--- src/rtl/alarm_pkg.sv ---
// Shared types and BCD limits for the alarm ring controller.
// Used by alarm_ring_ctrl and alarm_bcd_time_reg.
package alarm_pkg;

    typedef enum logic [2:0] {
        IDLE     = 3'd0,
        SET      = 3'd1,
        ARMED_ST = 3'd2,
        RINGING  = 3'd3,
        SNOOZE   = 3'd4
    } alarm_state_e;

    localparam logic [2:0] S_IDLE    = IDLE;
    localparam logic [2:0] S_SET     = SET;
    localparam logic [2:0] S_ARMED   = ARMED_ST;
    localparam logic [2:0] S_RINGING = RINGING;
    localparam logic [2:0] S_SNOOZE  = SNOOZE;

    localparam logic [3:0] MIN_H_MAX       = 4'd5;
    localparam logic [3:0] MIN_L_MAX       = 4'd9;
    localparam logic [3:0] HOUR_H_MAX      = 4'd2;
    localparam logic [3:0] HOUR_L_MAX_AT_2 = 4'd3;
    localparam logic [3:0] DIGIT_MAX       = 4'd9;

    function automatic logic [3:0] bcd_inc(
        input logic [3:0] d,
        input logic [3:0] max
    );
        return (d == max) ? 4'd0 : d + 4'd1;
    endfunction

endpackage

--- src/rtl/alarm_bcd_time_reg.sv ---
// Alarm-time BCD digits (HH:MM) with wrap-correct increments.
// Minutes wrap 59->00 without carrying into hours; hours wrap 23->00.
module alarm_bcd_time_reg
    import alarm_pkg::*;
(
    input  logic       i_clk,
    input  logic       i_rst_n,
    input  logic       i_inc_min,
    input  logic       i_inc_hour,
    output logic [3:0] o_min_l,
    output logic [3:0] o_min_h,
    output logic [3:0] o_hour_l,
    output logic [3:0] o_hour_h
);

    logic [3:0] r_min_l;
    logic [3:0] r_min_h;
    logic [3:0] r_hour_l;
    logic [3:0] r_hour_h;

    logic w_min_l_top;
    logic w_hour_top;
    logic w_hour_l_top;

    assign w_min_l_top  = (r_min_l == MIN_L_MAX);
    assign w_hour_l_top = (r_hour_l == DIGIT_MAX);
    assign w_hour_top   = (r_hour_h == HOUR_H_MAX)
                       && (r_hour_l == HOUR_L_MAX_AT_2);

    always_ff @(posedge i_clk or negedge i_rst_n) begin
        if (!i_rst_n) begin
            r_min_l  <= 4'd0;
            r_min_h  <= 4'd0;
            r_hour_l <= 4'd0;
            r_hour_h <= 4'd0;
        end else begin
            if (i_inc_min) begin
                r_min_l <= bcd_inc(r_min_l, MIN_L_MAX);
                if (w_min_l_top)
                    r_min_h <= bcd_inc(r_min_h, MIN_H_MAX);
            end
            if (i_inc_hour) begin
                if (w_hour_top) begin
                    r_hour_l <= 4'd0;
                    r_hour_h <= 4'd0;
                end else begin
                    r_hour_l <= bcd_inc(r_hour_l, DIGIT_MAX);
                    if (w_hour_l_top)
                        r_hour_h <= r_hour_h + 4'd1;
                end
            end
        end
    end

    assign o_min_l  = r_min_l;
    assign o_min_h  = r_min_h;
    assign o_hour_l = r_hour_l;
    assign o_hour_h = r_hour_h;

endmodule

--- src/rtl/alarm_ring_ctrl.sv ---
// Alarm ring/snooze/timeout sequencer and alarm-time owner.
// Optional ALARM_BUZZ_PATTERN_EN: BUZZ beeps at 0.5 Hz while ringing.
module alarm_ring_ctrl
    import alarm_pkg::*;
#(
    parameter int RING_SECS   = 60,
    parameter int SNOOZE_SECS = 300,
    parameter int CNT_W       = 9
) (
    input  logic       i_clk,
    input  logic       i_rst_n,
    input  logic       i_tick_1hz,
    input  logic       i_btn_set,
    input  logic       i_btn_inc_min,
    input  logic       i_btn_inc_hour,
    input  logic       i_btn_arm,
    input  logic       i_btn_stop,
    input  logic       i_btn_snooze,
    input  logic       i_match,
    output logic [3:0] o_set_min_l,
    output logic [3:0] o_set_min_h,
    output logic [3:0] o_set_hour_l,
    output logic [3:0] o_set_hour_h,
    output logic       o_en_setalarm,
    output logic       o_armed,
    output logic       o_ring,
    output logic       o_buzz
);

    localparam logic [CNT_W-1:0] RING_END   = CNT_W'(RING_SECS);
    localparam logic [CNT_W-1:0] SNOOZE_END = CNT_W'(SNOOZE_SECS);

    logic [2:0]       r_state;
    logic [CNT_W-1:0] r_cnt;
    logic             r_match_d;
    logic             r_en;
    logic             r_armed;
    logic             r_ring;
    logic             r_buzz;

    logic [2:0]       w_next;
    logic [CNT_W-1:0] w_cnt_nxt;
    logic [CNT_W-1:0] w_cnt_inc;
    logic             w_rise;
    logic             w_buzz_nxt;
    logic             w_in_set;

    assign w_rise    = i_match & ~r_match_d;
    assign w_cnt_inc = r_cnt + 1'b1;
    assign w_in_set  = (r_state == S_SET);

    alarm_bcd_time_reg u_time (
        .i_clk      (i_clk),
        .i_rst_n    (i_rst_n),
        .i_inc_min  (i_btn_inc_min & w_in_set),
        .i_inc_hour (i_btn_inc_hour & w_in_set),
        .o_min_l    (o_set_min_l),
        .o_min_h    (o_set_min_h),
        .o_hour_l   (o_set_hour_l),
        .o_hour_h   (o_set_hour_h)
    );

    // Any exit from RINGING/SNOOZE clears the counter, so it never wraps.
    always_comb begin
        w_next    = r_state;
        w_cnt_nxt = r_cnt;
        case (r_state)
            S_IDLE: begin
                if (i_btn_set)
                    w_next = S_SET;
                else if (i_btn_arm)
                    w_next = S_ARMED;
            end
            S_SET: begin
                if (i_btn_set)
                    w_next = S_IDLE;
            end
            S_ARMED: begin
                if (i_btn_arm)
                    w_next = S_IDLE;
                else if (i_btn_set)
                    w_next = S_SET;
                else if (w_rise) begin
                    w_next    = S_RINGING;
                    w_cnt_nxt = '0;
                end
            end
            S_RINGING: begin
                if (i_btn_arm) begin
                    w_next    = S_IDLE;
                    w_cnt_nxt = '0;
                end else if (i_btn_stop) begin
                    w_next    = S_ARMED;
                    w_cnt_nxt = '0;
                end else if (i_btn_snooze) begin
                    w_next    = S_SNOOZE;
                    w_cnt_nxt = '0;
                end else if (i_tick_1hz) begin
                    if (w_cnt_inc == RING_END) begin
                        w_next    = S_ARMED;
                        w_cnt_nxt = '0;
                    end else begin
                        w_cnt_nxt = w_cnt_inc;
                    end
                end
            end
            S_SNOOZE: begin
                if (i_btn_arm) begin
                    w_next    = S_IDLE;
                    w_cnt_nxt = '0;
                end else if (i_btn_stop) begin
                    w_next    = S_ARMED;
                    w_cnt_nxt = '0;
                end else if (i_tick_1hz) begin
                    if (w_cnt_inc == SNOOZE_END) begin
                        w_next    = S_RINGING;
                        w_cnt_nxt = '0;
                    end else begin
                        w_cnt_nxt = w_cnt_inc;
                    end
                end
            end
            default: begin
                w_next    = S_IDLE;
                w_cnt_nxt = '0;
            end
        endcase
    end

`ifdef ALARM_BUZZ_PATTERN_EN
    always_comb begin
        w_buzz_nxt = 1'b0;
        if (w_next == S_RINGING) begin
            if (r_state != S_RINGING)
                w_buzz_nxt = 1'b1;
            else if (i_tick_1hz)
                w_buzz_nxt = ~r_buzz;
            else
                w_buzz_nxt = r_buzz;
        end
    end
`else
    assign w_buzz_nxt = (w_next == S_RINGING);
`endif

    always_ff @(posedge i_clk or negedge i_rst_n) begin
        if (!i_rst_n) begin
            r_state   <= S_IDLE;
            r_cnt     <= '0;
            r_match_d <= 1'b0;
            r_en      <= 1'b0;
            r_armed   <= 1'b0;
            r_ring    <= 1'b0;
            r_buzz    <= 1'b0;
        end else begin
            r_state   <= w_next;
            r_cnt     <= w_cnt_nxt;
            r_match_d <= i_match;
            r_en      <= (w_next == S_SET);
            r_armed   <= (w_next == S_ARMED)
                      || (w_next == S_RINGING)
                      || (w_next == S_SNOOZE);
            r_ring    <= (w_next == S_RINGING);
            r_buzz    <= w_buzz_nxt;
        end
    end

    assign o_en_setalarm = r_en;
    assign o_armed       = r_armed;
    assign o_ring        = r_ring;
    assign o_buzz        = r_buzz;

endmodule

--- config.mk ---
export PLATFORM = asap7
export DESIGN_NAME = alarm_ring_ctrl
export DESIGN_NICKNAME = d
export VERILOG_FILES = /design/src/rtl/alarm_pkg.sv /design/src/rtl/alarm_bcd_time_reg.sv /design/src/rtl/alarm_ring_ctrl.sv
export SDC_FILE = /design/constraint.sdc
export NUM_CORES = 1
export LEC_CHECK = 0
export ABC_AREA = 1
export BUFFER_PORTS_ARGS = -buffer_cell BUFx2_ASAP7_75t_R
export CORE_MARGIN = 1
export CORE_UTILIZATION = 55
export CORNER = TC
export CTS_CLUSTER_DIAMETER = 8
export CTS_CLUSTER_SIZE = 30
export DETAILED_ROUTE_END_ITERATION = 12
export HOLD_SLACK_MARGIN = 5.0
export PLACE_DENSITY = 0.89
export SETUP_SLACK_MARGIN = 30.0
export SYNTH_ARGS = -nofsm -noshare
export SYNTH_HDL_FRONTEND = slang
export SYNTH_SLANG_ARGS = --single-unit
--- constraint.sdc ---
# times in ps, capacitances in fF
create_clock -name i_clk -period 420 [get_ports i_clk]
set_input_delay 84 -clock i_clk [delete_from_list [all_inputs] [get_ports i_clk]]
set_output_delay 84 -clock i_clk [all_outputs]
set_load 0.5 [all_outputs]
==> reports/metrics.csv, run 1 <==
metric,value,unit
outcome,finished clean,
worst_ir_drop_vdd,1957,uV
clock-root-buffer,BUFx2,
worst_slew_pin_slew,142.8,ps
rsz_0062_raised_after_global_routing,no,
drive_gt1_share,25.84,%
worst_r2r_path_depth,9,
yosys_warnings,1,
number_of_cts_inserted_buffers,5,
chipWidth,9.498,um
max_freq,2860,MHz
yosys-top-cells-area,"DFFASRHQNx1 39%, NOR2x1 7.4%, NAND2x1 6.8%",
postPlaceCellArea,35.56,sq um
placed_cells_incl_taps,344,
arrival,381,ps
insertedDiodeCount,0,
routed_wire_length_per_instance,1.347,um
postSynthRegisterBits,32,
pwr_density_cell,9596,mW/mm^2
design.final.nets,307,
die_height,9.498,um
cts-hold-fix-buffers,0,
overflow,0,
final_area,36.35,sq um
cts.clk_slew.worst_paths,31,ps
first_pass_iters,3,
placement_rows,27,
number_of_global_route_vias_before_repair,1952,
gp_congestion,0.5295,
tritoncts,done,
cap_violations,0,
clock_path_buffers,2,
crit_path_end_kind,flop,
netlist.area_leader.share,39.23,%
most_frequently_used_cell_type_in_the_post_synthesis_netlist,INVx1,
ctsHtreeMaxLevel,2,
area_growth,17.54,%
num_io_pins,30,
cts_num_sinks,32,
report.final.slew_viol_count,0,
drt-initial-drc-count,47,
post_cts_repair_setup_buffers,0,
min_hold_slack,31.40,ps
setup_viol,0,
report.final.hold_viol_count,0,
start_kind,flop,
top_reg_cell_synth,DFFASRHQNx1,
synth-async-reset-ratio,100.0,%
grt_max_degree,33,
core_region_area,54.33,sq um
drc_errors,0,
synth.top_cells.by_count,"45 x INVx1, 32 x DFFASRHQNx1, 26 x NOR2x1",
gr-usage-all-layers,7.008,%
worst_ep_required_time,452,ps
avgViaCountPerCell,5.795,
routed_wl,474,um
first_pass_grt_wire_length,809,um
detailedPlacementHpwl,389.3,um
initial_core_util,56.92,%
port-buffer-count,29,
stdcell_count,352,
worstSkewPairLatency,51,ps
utilization,66.91,%
synth_cells,233,
fin_tns_setup,0,ps
netlist.top_cell.by_area,DFFASRHQNx1,
ys_seq_area_share,39.23,%
finalClockSkew,4.702,ps
route.antenna.remaining_nets,0,
path_class,flop to flop,
die_area,90.21,sq um
layout_worst_path_cycle_share,83.25,%
worst_hold_path.num_cells,1,
fin_crit,349.6,ps
yosys.cell_types.count,32,
min-delay-path-class,primary input to flop,
power_leakage,25.51,nW
timing.max_slew.rel_slack,55.37,%
post_synth_instance_area,30.92,sq um
vias,2040,
post_cts.resized_instances,0,
mean_instance_size_in_the_synthesized_netlist,0.1327,sq um
crit_fanout,12,
[flip-flops by register name, indices dropped and copies added, names as in the netlist]
name,cells
u_time.o_min_l,4
o_en_setalarm,1
u_time.o_min_h,4
u_time.o_hour_h,4
r_state,3
r_match_d,1
o_buzz,1
r_cnt,9
u_time.o_hour_l,4
o_armed,1
[logic make-up (layout without fill, tap and decap cells)]
family	after synthesis	count (layout)	synth area share, %
compound gates	50	50	18.39
xor+xnor	11	11	5.705
buf+inv	51	85	8.251
flops	32	32	39.23
other cells	1	32	0.1414
simple gates	88	88	28.29
[worst max-delay path, cell delays in order, from the launching register on]
cell and delay (ps):
DFFASRHQNx1 86, INVx2 16, NOR2x1 21, AND4x2 44, NAND2x1 21, AOI21x1 24, NOR2x2 40, NAND2x1 30
XOR2x2 33, AOI21x1 12
[cells in the final DEF (no fill, tap or decap), types with 2 or more instances in the layout]
cell type	Yosys	final
NOR2x2	7	7
NAND3x1	2	2
NAND2x2	3	3
NOR2x1	26	26
BUFx8	0	2
OA21x2	5	5
AND3x1	7	7
BUFx2	2	34
INVx1	45	45
AND4x1	3	3
XOR2x2	10	10
INVx2	3	3
AOI21x1	15	15
AND2x2	6	6
AO21x1	11	11
TIEHIx1	1	32
OAI21x1	11	11
OR3x1	5	5
NAND2x1	24	24
OAI22x1	3	3
DFFASRHQNx1	32	32
[through the flow]
stage | total power [mW] | setup slack, ps
2_1_floorplan | 0.2598 | 116.4
3_3_place_gp | 0.2900 | 63.82
3_5_place_dp | 0.2926 | 59.23
4_1_cts | 0.3507 | 72.55
5_1_grt | 0.3630 | 54.74
6_report | 0.3488 | 70.37
[worst paths after layout]
check / startpoint / endpoint / slack (ps)
max in group asynchronous: i_rst_n / r_state[1] / 336
hold / removal: i_match / r_match_d / 31
setup / recovery: r_state[2] / r_cnt[4] / 70
hold reg to reg: u_time.o_min_l[1] / u_time.o_min_l[1] / 63
setup reg to reg: r_state[2] / r_cnt[4] / 70
min in group asynchronous: i_rst_n / u_time.o_min_h[3] / 51
[metal layers]
layer  track usage (%)  vias up  wire length [um]
M7                   0        -                 0
M5               2.303        0                15
M1                   -      828                 -
M4               2.618       19                41
M3               14.30       82               236
M2               14.94     1111               180
M6                   0        0                 0
[final cells by class]
class,count,area (sq um)
tie,32,1.400
timing repair buffer,29,2.114
clock inverter,1,0.07290
clock buffer,7,0.7144
multi-input combinational,149,16.20
inverter,48,2.143
fill,307,17.98
sequential,32,12.13
tap,54,1.575
[power breakdown]
group | switching [mW] | internal (mW)
logic | 0.0817 | 0.0696
registers | 0.0251 | 0.113
clock network | 0.0306 | 0.0289
Note: power is estimated with default switching activity, not from simulation.
==> run 2, diff against run 1 <==
ABC_AREA = 0   (was 1)
clock period = 340 ps   (was 420 ps; I/O delays follow)
==> reports/metrics.csv, run 2 <==
metric,value,unit,change
timing.max_slew.rel_slack,53.24,%,was 55.37%
max_freq,3331,MHz,was 2860 MHz
cts_num_sinks,32,,unchanged
max_flop_register,r_cnt,,unchanged
max_stage_delay,90,ps,was 86 ps
crit_path_end_kind,flop,,unchanged
path_class,flop to flop,,unchanged
netlist.top_cell.by_area,DFFASRHQNx1,,unchanged
die_area,83.96,sq um,was 90.21 sq um
design.final.nets,283,,was 307
switching_share,38.45,%,was 39.39%
pwr_density_cell,12750,mW/mm^2,was 9596 mW/mm^2
mostFrequentLayoutCell,INVx1,,unchanged
min-delay-path-class,primary input to flop,,unchanged
drt-initial-drc-count,53,,was 47
vias,2061,,was 2040
grt_max_degree,33,,unchanged
insertedDiodeCount,0,,unchanged
preCtsSetupSlack,39.50,ps,was 59.23 ps
p_int,0.2657,mW,was 0.2114 mW
ctsHtreeMaxLevel,2,,unchanged
gr-usage-all-layers,7.196,%,was 7.008%
initial_core_util,56.41,%,was 56.92%
start_kind,flop,,unchanged
wl_m3,253,um,was 236 um
report.final.hold_viol_count,0,,unchanged
routed_wl,491,um,was 474 um
sequentialPowerShare,40.8,%,was 39.5%
layout_worst_path_cycle_share,88.29,%,was 83.25%
post_synth_instance_area,28.23,sq um,was 30.92 sq um
area_growth,19.99,%,was 17.54%
yosys-top-cells-area,"DFFASRHQNx1 43%, INVx1 5.6%, AND3x1 4.3%",,"was DFFASRHQNx1 39%, NOR2x1 7.4%, NAND2x1 6.8%"
comb_power_share,42.7,%,was 43.4%
detailedPlacementHpwl,376.9,um,was 389.3 um
min_hold_slack,15.92,ps,was 31.40 ps
die_height,9.163,um,was 9.498 um
synth-async-reset-ratio,100.0,%,unchanged
cell_family_contributing_the_most_delay_on_the_critical_path,simple AND/OR/NAND/NOR gates,,unchanged
wl_m4,30,um,was 41 um
postPlaceCellArea,32.98,sq um,was 35.56 sq um
fin_tns_setup,0,ps,unchanged
pwr-share-clk,16.5,%,was 17.1%
worstSkewPairLatency,51,ps,about the same
cap_violations,0,,unchanged
crit_fanout,9,,was 12
chipWidth,9.163,um,was 9.498 um
tritoncts,done,,unchanged
placement_rows,26,,was 27
crit_chain,INVx1 -> AND2x2 -> AND3x1 -> OAI21x1 -> OR4x1 -> XNOR2x2,,was INVx2 -> NOR2x1 -> AND4x2 -> NAND2x1 -> AOI21x1 -> NOR2x2 -> NAND2x1 -> XOR2x2 -> AOI21x1
power_leakage,23.75,nW,was 25.51 nW
outcome,finished clean,,unchanged
mostFrequentLayoutCells,"36 x INVx1, 34 x BUFx2, 32 x DFFASRHQNx1, 32 x TIEHIx1",,"was 45 x INVx1, 34 x BUFx2, 32 x DFFASRHQNx1, 32 x TIEHIx1, 26 x NOR2x1"
top_reg_cell_synth,DFFASRHQNx1,,unchanged
port-buffer-count,29,,unchanged
ys_seq_area_share,42.98,%,was 39.23%
yosys.cell_types.count,32,,unchanged
worst_slew_pin_slew,149.6,ps,was 142.8 ps
core_region_area,50.04,sq um,was 54.33 sq um
setup_viol,0,,unchanged
first_pass_grt_wire_length,786,um,was 809 um
clock-root-buffer,BUFx2,,unchanged
num_io_pins,30,,unchanged
worst_ir_drop_vdd,2201,uV,was 1957 uV
final_area,33.87,sq um,was 36.35 sq um
number_of_cts_inserted_buffers,5,,unchanged
netlist.area_leader.share,42.98,%,was 39.23%
avgViaCountPerCell,6.342,,was 5.795
yosys_warnings,1,,unchanged
gp_congestion,0.5812,,was 0.5295
switching_power,0.1660,mW,was 0.1374 mW
drc_errors,0,,unchanged
largest_register_ffs,9,,unchanged
overflow,0,,unchanged
rsz_0062_raised_after_global_routing,no,,unchanged
fin_crit,300.2,ps,was 349.6 ps
routed_wire_length_per_instance,1.511,um,was 1.347 um
report.final.slew_viol_count,0,,unchanged
finalClockSkew,5.163,ps,was 4.702 ps
cts.clk_slew.worst_paths,30,ps,was 31 ps
route.antenna.remaining_nets,0,,unchanged
n_fill_cell,267,,was 307
cts-hold-fix-buffers,0,,unchanged
most_frequently_used_cell_type_in_the_post_synthesis_netlist,INVx1,,unchanged
drive_gt1_share,27.84,%,was 25.84%
number_of_global_route_vias_before_repair,1839,,was 1952
cp_slowest_cell,DFFASRHQNx1,,unchanged
synth_cells,206,,was 233
worst_ep_required_time,376,ps,was 452 ps
setup_ws,39.81,ps,was 70.37 ps
worst-path-buf-inv,1,,unchanged
clock_path_buffers,2,,unchanged
postSynthRegisterBits,32,,unchanged
first_pass_iters,4,,was 3
route.layer.m2.wl,186,um,was 180 um
mean_instance_size_in_the_synthesized_netlist,0.1370,sq um,was 0.1327 sq um
synth.top_cells.by_count,"36 x INVx1, 32 x DFFASRHQNx1, 14 x AND3x1, 14 x AO21x1, 13 x NOR2x1",,"was 45 x INVx1, 32 x DFFASRHQNx1, 26 x NOR2x1"
arrival,336,ps,was 381 ps
run 2: cell count changes in the layout (fill, tap and decap cells not counted), sizes merged, moves of 7 or more:
cell   previous run  this run
OR4               0         8
AND3              7        14
XOR2             10         0
INV              49        36
AOI21            15         3
XNOR2             1         9
NOR2             33        13
NAND2            27        10
run 2: path summary, 6_finish.rpt:
path	from	cells past startpoint	end	slack, ps
max reg2reg	r_state[0]	6	u_time.o_hour_h[3]	40
max in group asynchronous	i_rst_n	1	r_cnt[6]	267
max	r_state[0]	6	u_time.o_hour_h[3]	40
min reg2reg	u_time.o_hour_l[3]	1	u_time.o_hour_l[3]	58
min	i_match	1	r_match_d	16
min in group asynchronous	i_rst_n	1	u_time.o_hour_h[3]	32
run 2: logic make-up (layout without fill, tap and decap cells):
group / after synthesis / count (layout) / share of synthesized area [%]
AO/OA/AOI/OAI: 45 / 45 / 17.98
buffers and inverters: 42 / 78 / 7.645
AND/OR/NAND/NOR: 77 / 77 / 26.03
XOR/XNOR: 9 / 9 / 5.217
flip-flops: 32 / 32 / 42.98
other: 1 / 32 / 0.1550
run 2: area by class of cell:
class / instances / area [sq um] / share of cell area [%]
sequential: 32 / 12.13 / 35.82
clock buffer: 7 / 0.7144 / 2.109
tie: 32 / 1.400 / 4.133
tap: 52 / 1.516 / 4.477
timing repair buffer: 35 / 2.639 / 7.792
inverter: 36 / 1.575 / 4.649
multi-input combinational: 131 / 13.89 / 41.02
run 2: stage by stage:
stage | total power [mW] | cells | utilization [%]
6_report | 0.4317 | 325 | 67.69
5_1_grt | 0.4469 | 325 | 67.69
4_1_cts | 0.4308 | 323 | 67.34
3_5_place_dp | 0.3620 | 316 | 65.91
3_3_place_gp | 0.3584 | 316 | 65.91
2_1_floorplan | 0.3159 | 237 | -
run 2: routing by layer:
| layer | track usage (%) | vias to the layer above | share of wire, % |
|---|---|---|---|
| M6 | 0 | 0 | 0 |
| M5 | 3.003 | 0 | 4.3 |
| M3 | 14.20 | 108 | 52 |
| M1 | - | 798 | - |
| M2 | 16.13 | 1129 | 38 |
| M7 | 0 | - | 0 |
| M4 | 1.820 | 26 | 6.1 |
run 2: power groups by stage:
stage	sequential [mW]	combinational (mW)	clock (mW)
floorplan	0.171	0.145	0
global placement	0.178	0.181	0
detailed placement	0.179	0.183	0
CTS	0.176	0.184	0.0712
global route	0.179	0.194	0.0740
finish	0.176	0.185	0.0711
run 2: timing repair:
action,CTS,global route
resized for setup,0,0
setup buffers,0,2
endpoints found under the setup margin,0,1
==> run 3, diff against run 2 <==
BUFFER_PORTS_ARGS = not set   (was -buffer_cell BUFx2_ASAP7_75t_R)
DONT_BUFFER_PORTS = 1   (was not set)
PLACE_DENSITY = 0.84   (was 0.89)
==> reports/metrics.csv, run 3 (synthesized netlist as in run 2, its figures left out) <==
metric,value,unit,change
r2r_start,r_state[1],,was r_state[0]
gp_congestion,0.5513,,was 0.5812
arrival,337,ps,was 336 ps
detailedPlacementHpwl,360.4,um,was 376.9 um
report.final.slew_viol_count,0,,unchanged
placement_rows,26,,unchanged
largest_register_ffs,9,,unchanged
finalClockSkew,4.658,ps,was 5.163 ps
cts.clk_slew.worst_paths,31,ps,was 30 ps
setup_viol,0,,unchanged
design.final.nets,256,,was 283
worst_path_most_repeated_cell,OR3x1,,
avgViaCountPerCell,6.582,,was 6.342
number_of_global_route_vias_before_repair,1734,,was 1839
routed_wire_length_per_instance,1.579,um,was 1.511 um
first_pass_grt_wire_length,771,um,was 786 um
max_flop_register,r_cnt,,unchanged
layout_worst_path_cycle_share,89.37,%,was 88.29%
timing.max_slew.rel_slack,57.61,%,was 53.24%
post_cts.resized_instances,0,,unchanged
n_fill_cell,258,,was 267
grt_max_degree,33,,unchanged
area_occupied_by_multi_input_gates,13.89,sq um,unchanged
overflow,0,,unchanged
max_freq,3291,MHz,was 3331 MHz
cp_slowest_cell,DFFASRHQNx1,,unchanged
preCtsSetupSlack,37.03,ps,was 39.50 ps
cap_violations,0,,unchanged
min_hold_slack,12.57,ps,was 15.92 ps
max_stage_delay,90,ps,about the same
pwr_density_cell,12490,mW/mm^2,was 12750 mW/mm^2
clock-root-buffer,BUFx2,,unchanged
final_area,31.90,sq um,was 33.87 sq um
area_growth,13.02,%,was 19.99%
placed_cells_incl_taps,289,,was 316
mostFrequentLayoutCells,"36 x INVx1, 32 x DFFASRHQNx1, 32 x TIEHIx1",,"was 36 x INVx1, 34 x BUFx2, 32 x DFFASRHQNx1, 32 x TIEHIx1"
fin_tns_setup,0,ps,unchanged
worst_hold_path.num_cells,1,,unchanged
routed_wl,472,um,was 491 um
rsz_0062_raised_after_global_routing,no,,unchanged
setup.worst_path.start,r_state[1],,was r_state[0]
drive_gt1_share,20.24,%,was 27.84%
number_of_cts_inserted_buffers,5,,unchanged
die_area,83.96,sq um,unchanged
drc_errors,0,,unchanged
crit_path_end_kind,flop,,unchanged
report.final.hold_viol_count,0,,unchanged
postPlaceCellArea,31.04,sq um,was 32.98 sq um
crit_chain,INVx1 -> OR5x1 -> OR3x1 -> OR2x2 -> OR3x1 -> XNOR2x1,,was INVx1 -> AND2x2 -> AND3x1 -> OAI21x1 -> OR4x1 -> XNOR2x2
tritoncts,done,,unchanged
worst_r2r_path_depth,6,,unchanged
crit_fanout,8,,was 9
report.power.total,0.3983,mW,was 0.4317 mW
start_kind,flop,,unchanged
path_class,flop to flop,,unchanged
core_region_area,50.04,sq um,unchanged
insertedDiodeCount,0,,unchanged
r2r_end,u_time.o_min_h[3],,was u_time.o_hour_h[3]
route.antenna.remaining_nets,0,,unchanged
stdcell_count,299,,was 325
vias,1968,,was 2061
setup_ws,36.15,ps,was 39.81 ps
initial_core_util,56.41,%,unchanged
gr-usage-all-layers,7.010,%,was 7.196%
port-buffer-count,0,,was 29
ff_latch_area,12.13,sq um,unchanged
cts_num_sinks,32,,unchanged
fin_crit,303.8,ps,was 300.2 ps
num_io_pins,30,,unchanged
drt-initial-drc-count,62,,was 53
die_height,9.163,um,unchanged
worstSkewPairLatency,51,ps,about the same
ctsHtreeMaxLevel,2,,unchanged
utilization,63.75,%,was 67.69%
mostFrequentLayoutCell,INVx1,,unchanged
outcome,finished clean,,unchanged
r2r_slack,36,ps,was 40 ps
clock_path_buffers,2,,unchanged
worst_ir_drop_vdd,2523,uV,was 2201 uV
worst_ep_required_time,373,ps,was 376 ps
chipWidth,9.163,um,unchanged
first_pass_iters,3,,was 4
min-delay-path-class,primary input to flop,,unchanged
critical_path.endpoint,u_time.o_min_h[3],,was u_time.o_hour_h[3]
power_leakage,21.51,nW,was 23.75 nW
worst_slew_pin_slew,135.6,ps,was 149.6 ps
## run 3: cell types whose count changed in the layout (fill, tap and decap cells not counted)
cell / previous run / this run
BUFx2: 34 / 8
BUFx8: 2 / 0
BUFx10: 0 / 1
INVx3: 0 / 1
## run 3: critical path, delay by kind of cell (launching register included)
family / cells / cell delay (ps)
and+or+nand+nor: 4 / 156
DFF: 1 / 90
buffers and inverters: 1 / 25
xor gates and xnor gates: 1 / 14
## run 3: cell type report
cell class / instances / area share (%)
multi-input cells: 131 / 43.56
flip-flops and latches: 32 / 38.03
inverters: 36 / 4.936
well taps: 52 / 4.753
tie cells: 32 / 4.388
repair buffers: 8 / 2.102
clock buffers: 7 / 2.011
clock inverters: 1 / 0.2285
## run 3: how the worst min path moves through the flow
stage,from,endpoint,slack [ps]
final,i_match,r_match_d,13
after global routing,i_match,r_match_d,8
after CTS,i_match,r_match_d,12
after detailed placement,i_rst_n,u_time.o_min_l[3],47
after global placement,i_rst_n,u_time.o_min_l[3],47
after floorplan,i_rst_n,o_armed,47
## run 3: metal layers
layer | up-vias | global-route usage (%) | wire length, um
M7 | - | 0 | 0
M2 | 1070 | 14.99 | 170
M5 | 0 | 2.803 | 23
M6 | 0 | 0 | 0
M3 | 130 | 13.83 | 232
M1 | 745 | - | -
M4 | 23 | 2.682 | 46
## run 3: where the power goes
part / internal [mW] / switching, mW / leakage [nW]
logic: 0.0718 / 0.0799 / 15.6
registers: 0.137 / 0.0395 / 5.14
clock network: 0.0313 / 0.0387 / 0.793
total: 0.240 / 0.158 / 21.5
## run 3: repair_timing
item / CTS / global route
setup buffers: 0 / 0
hold buffers: 2 / 0
hold endpoints to repair: 33 / 0
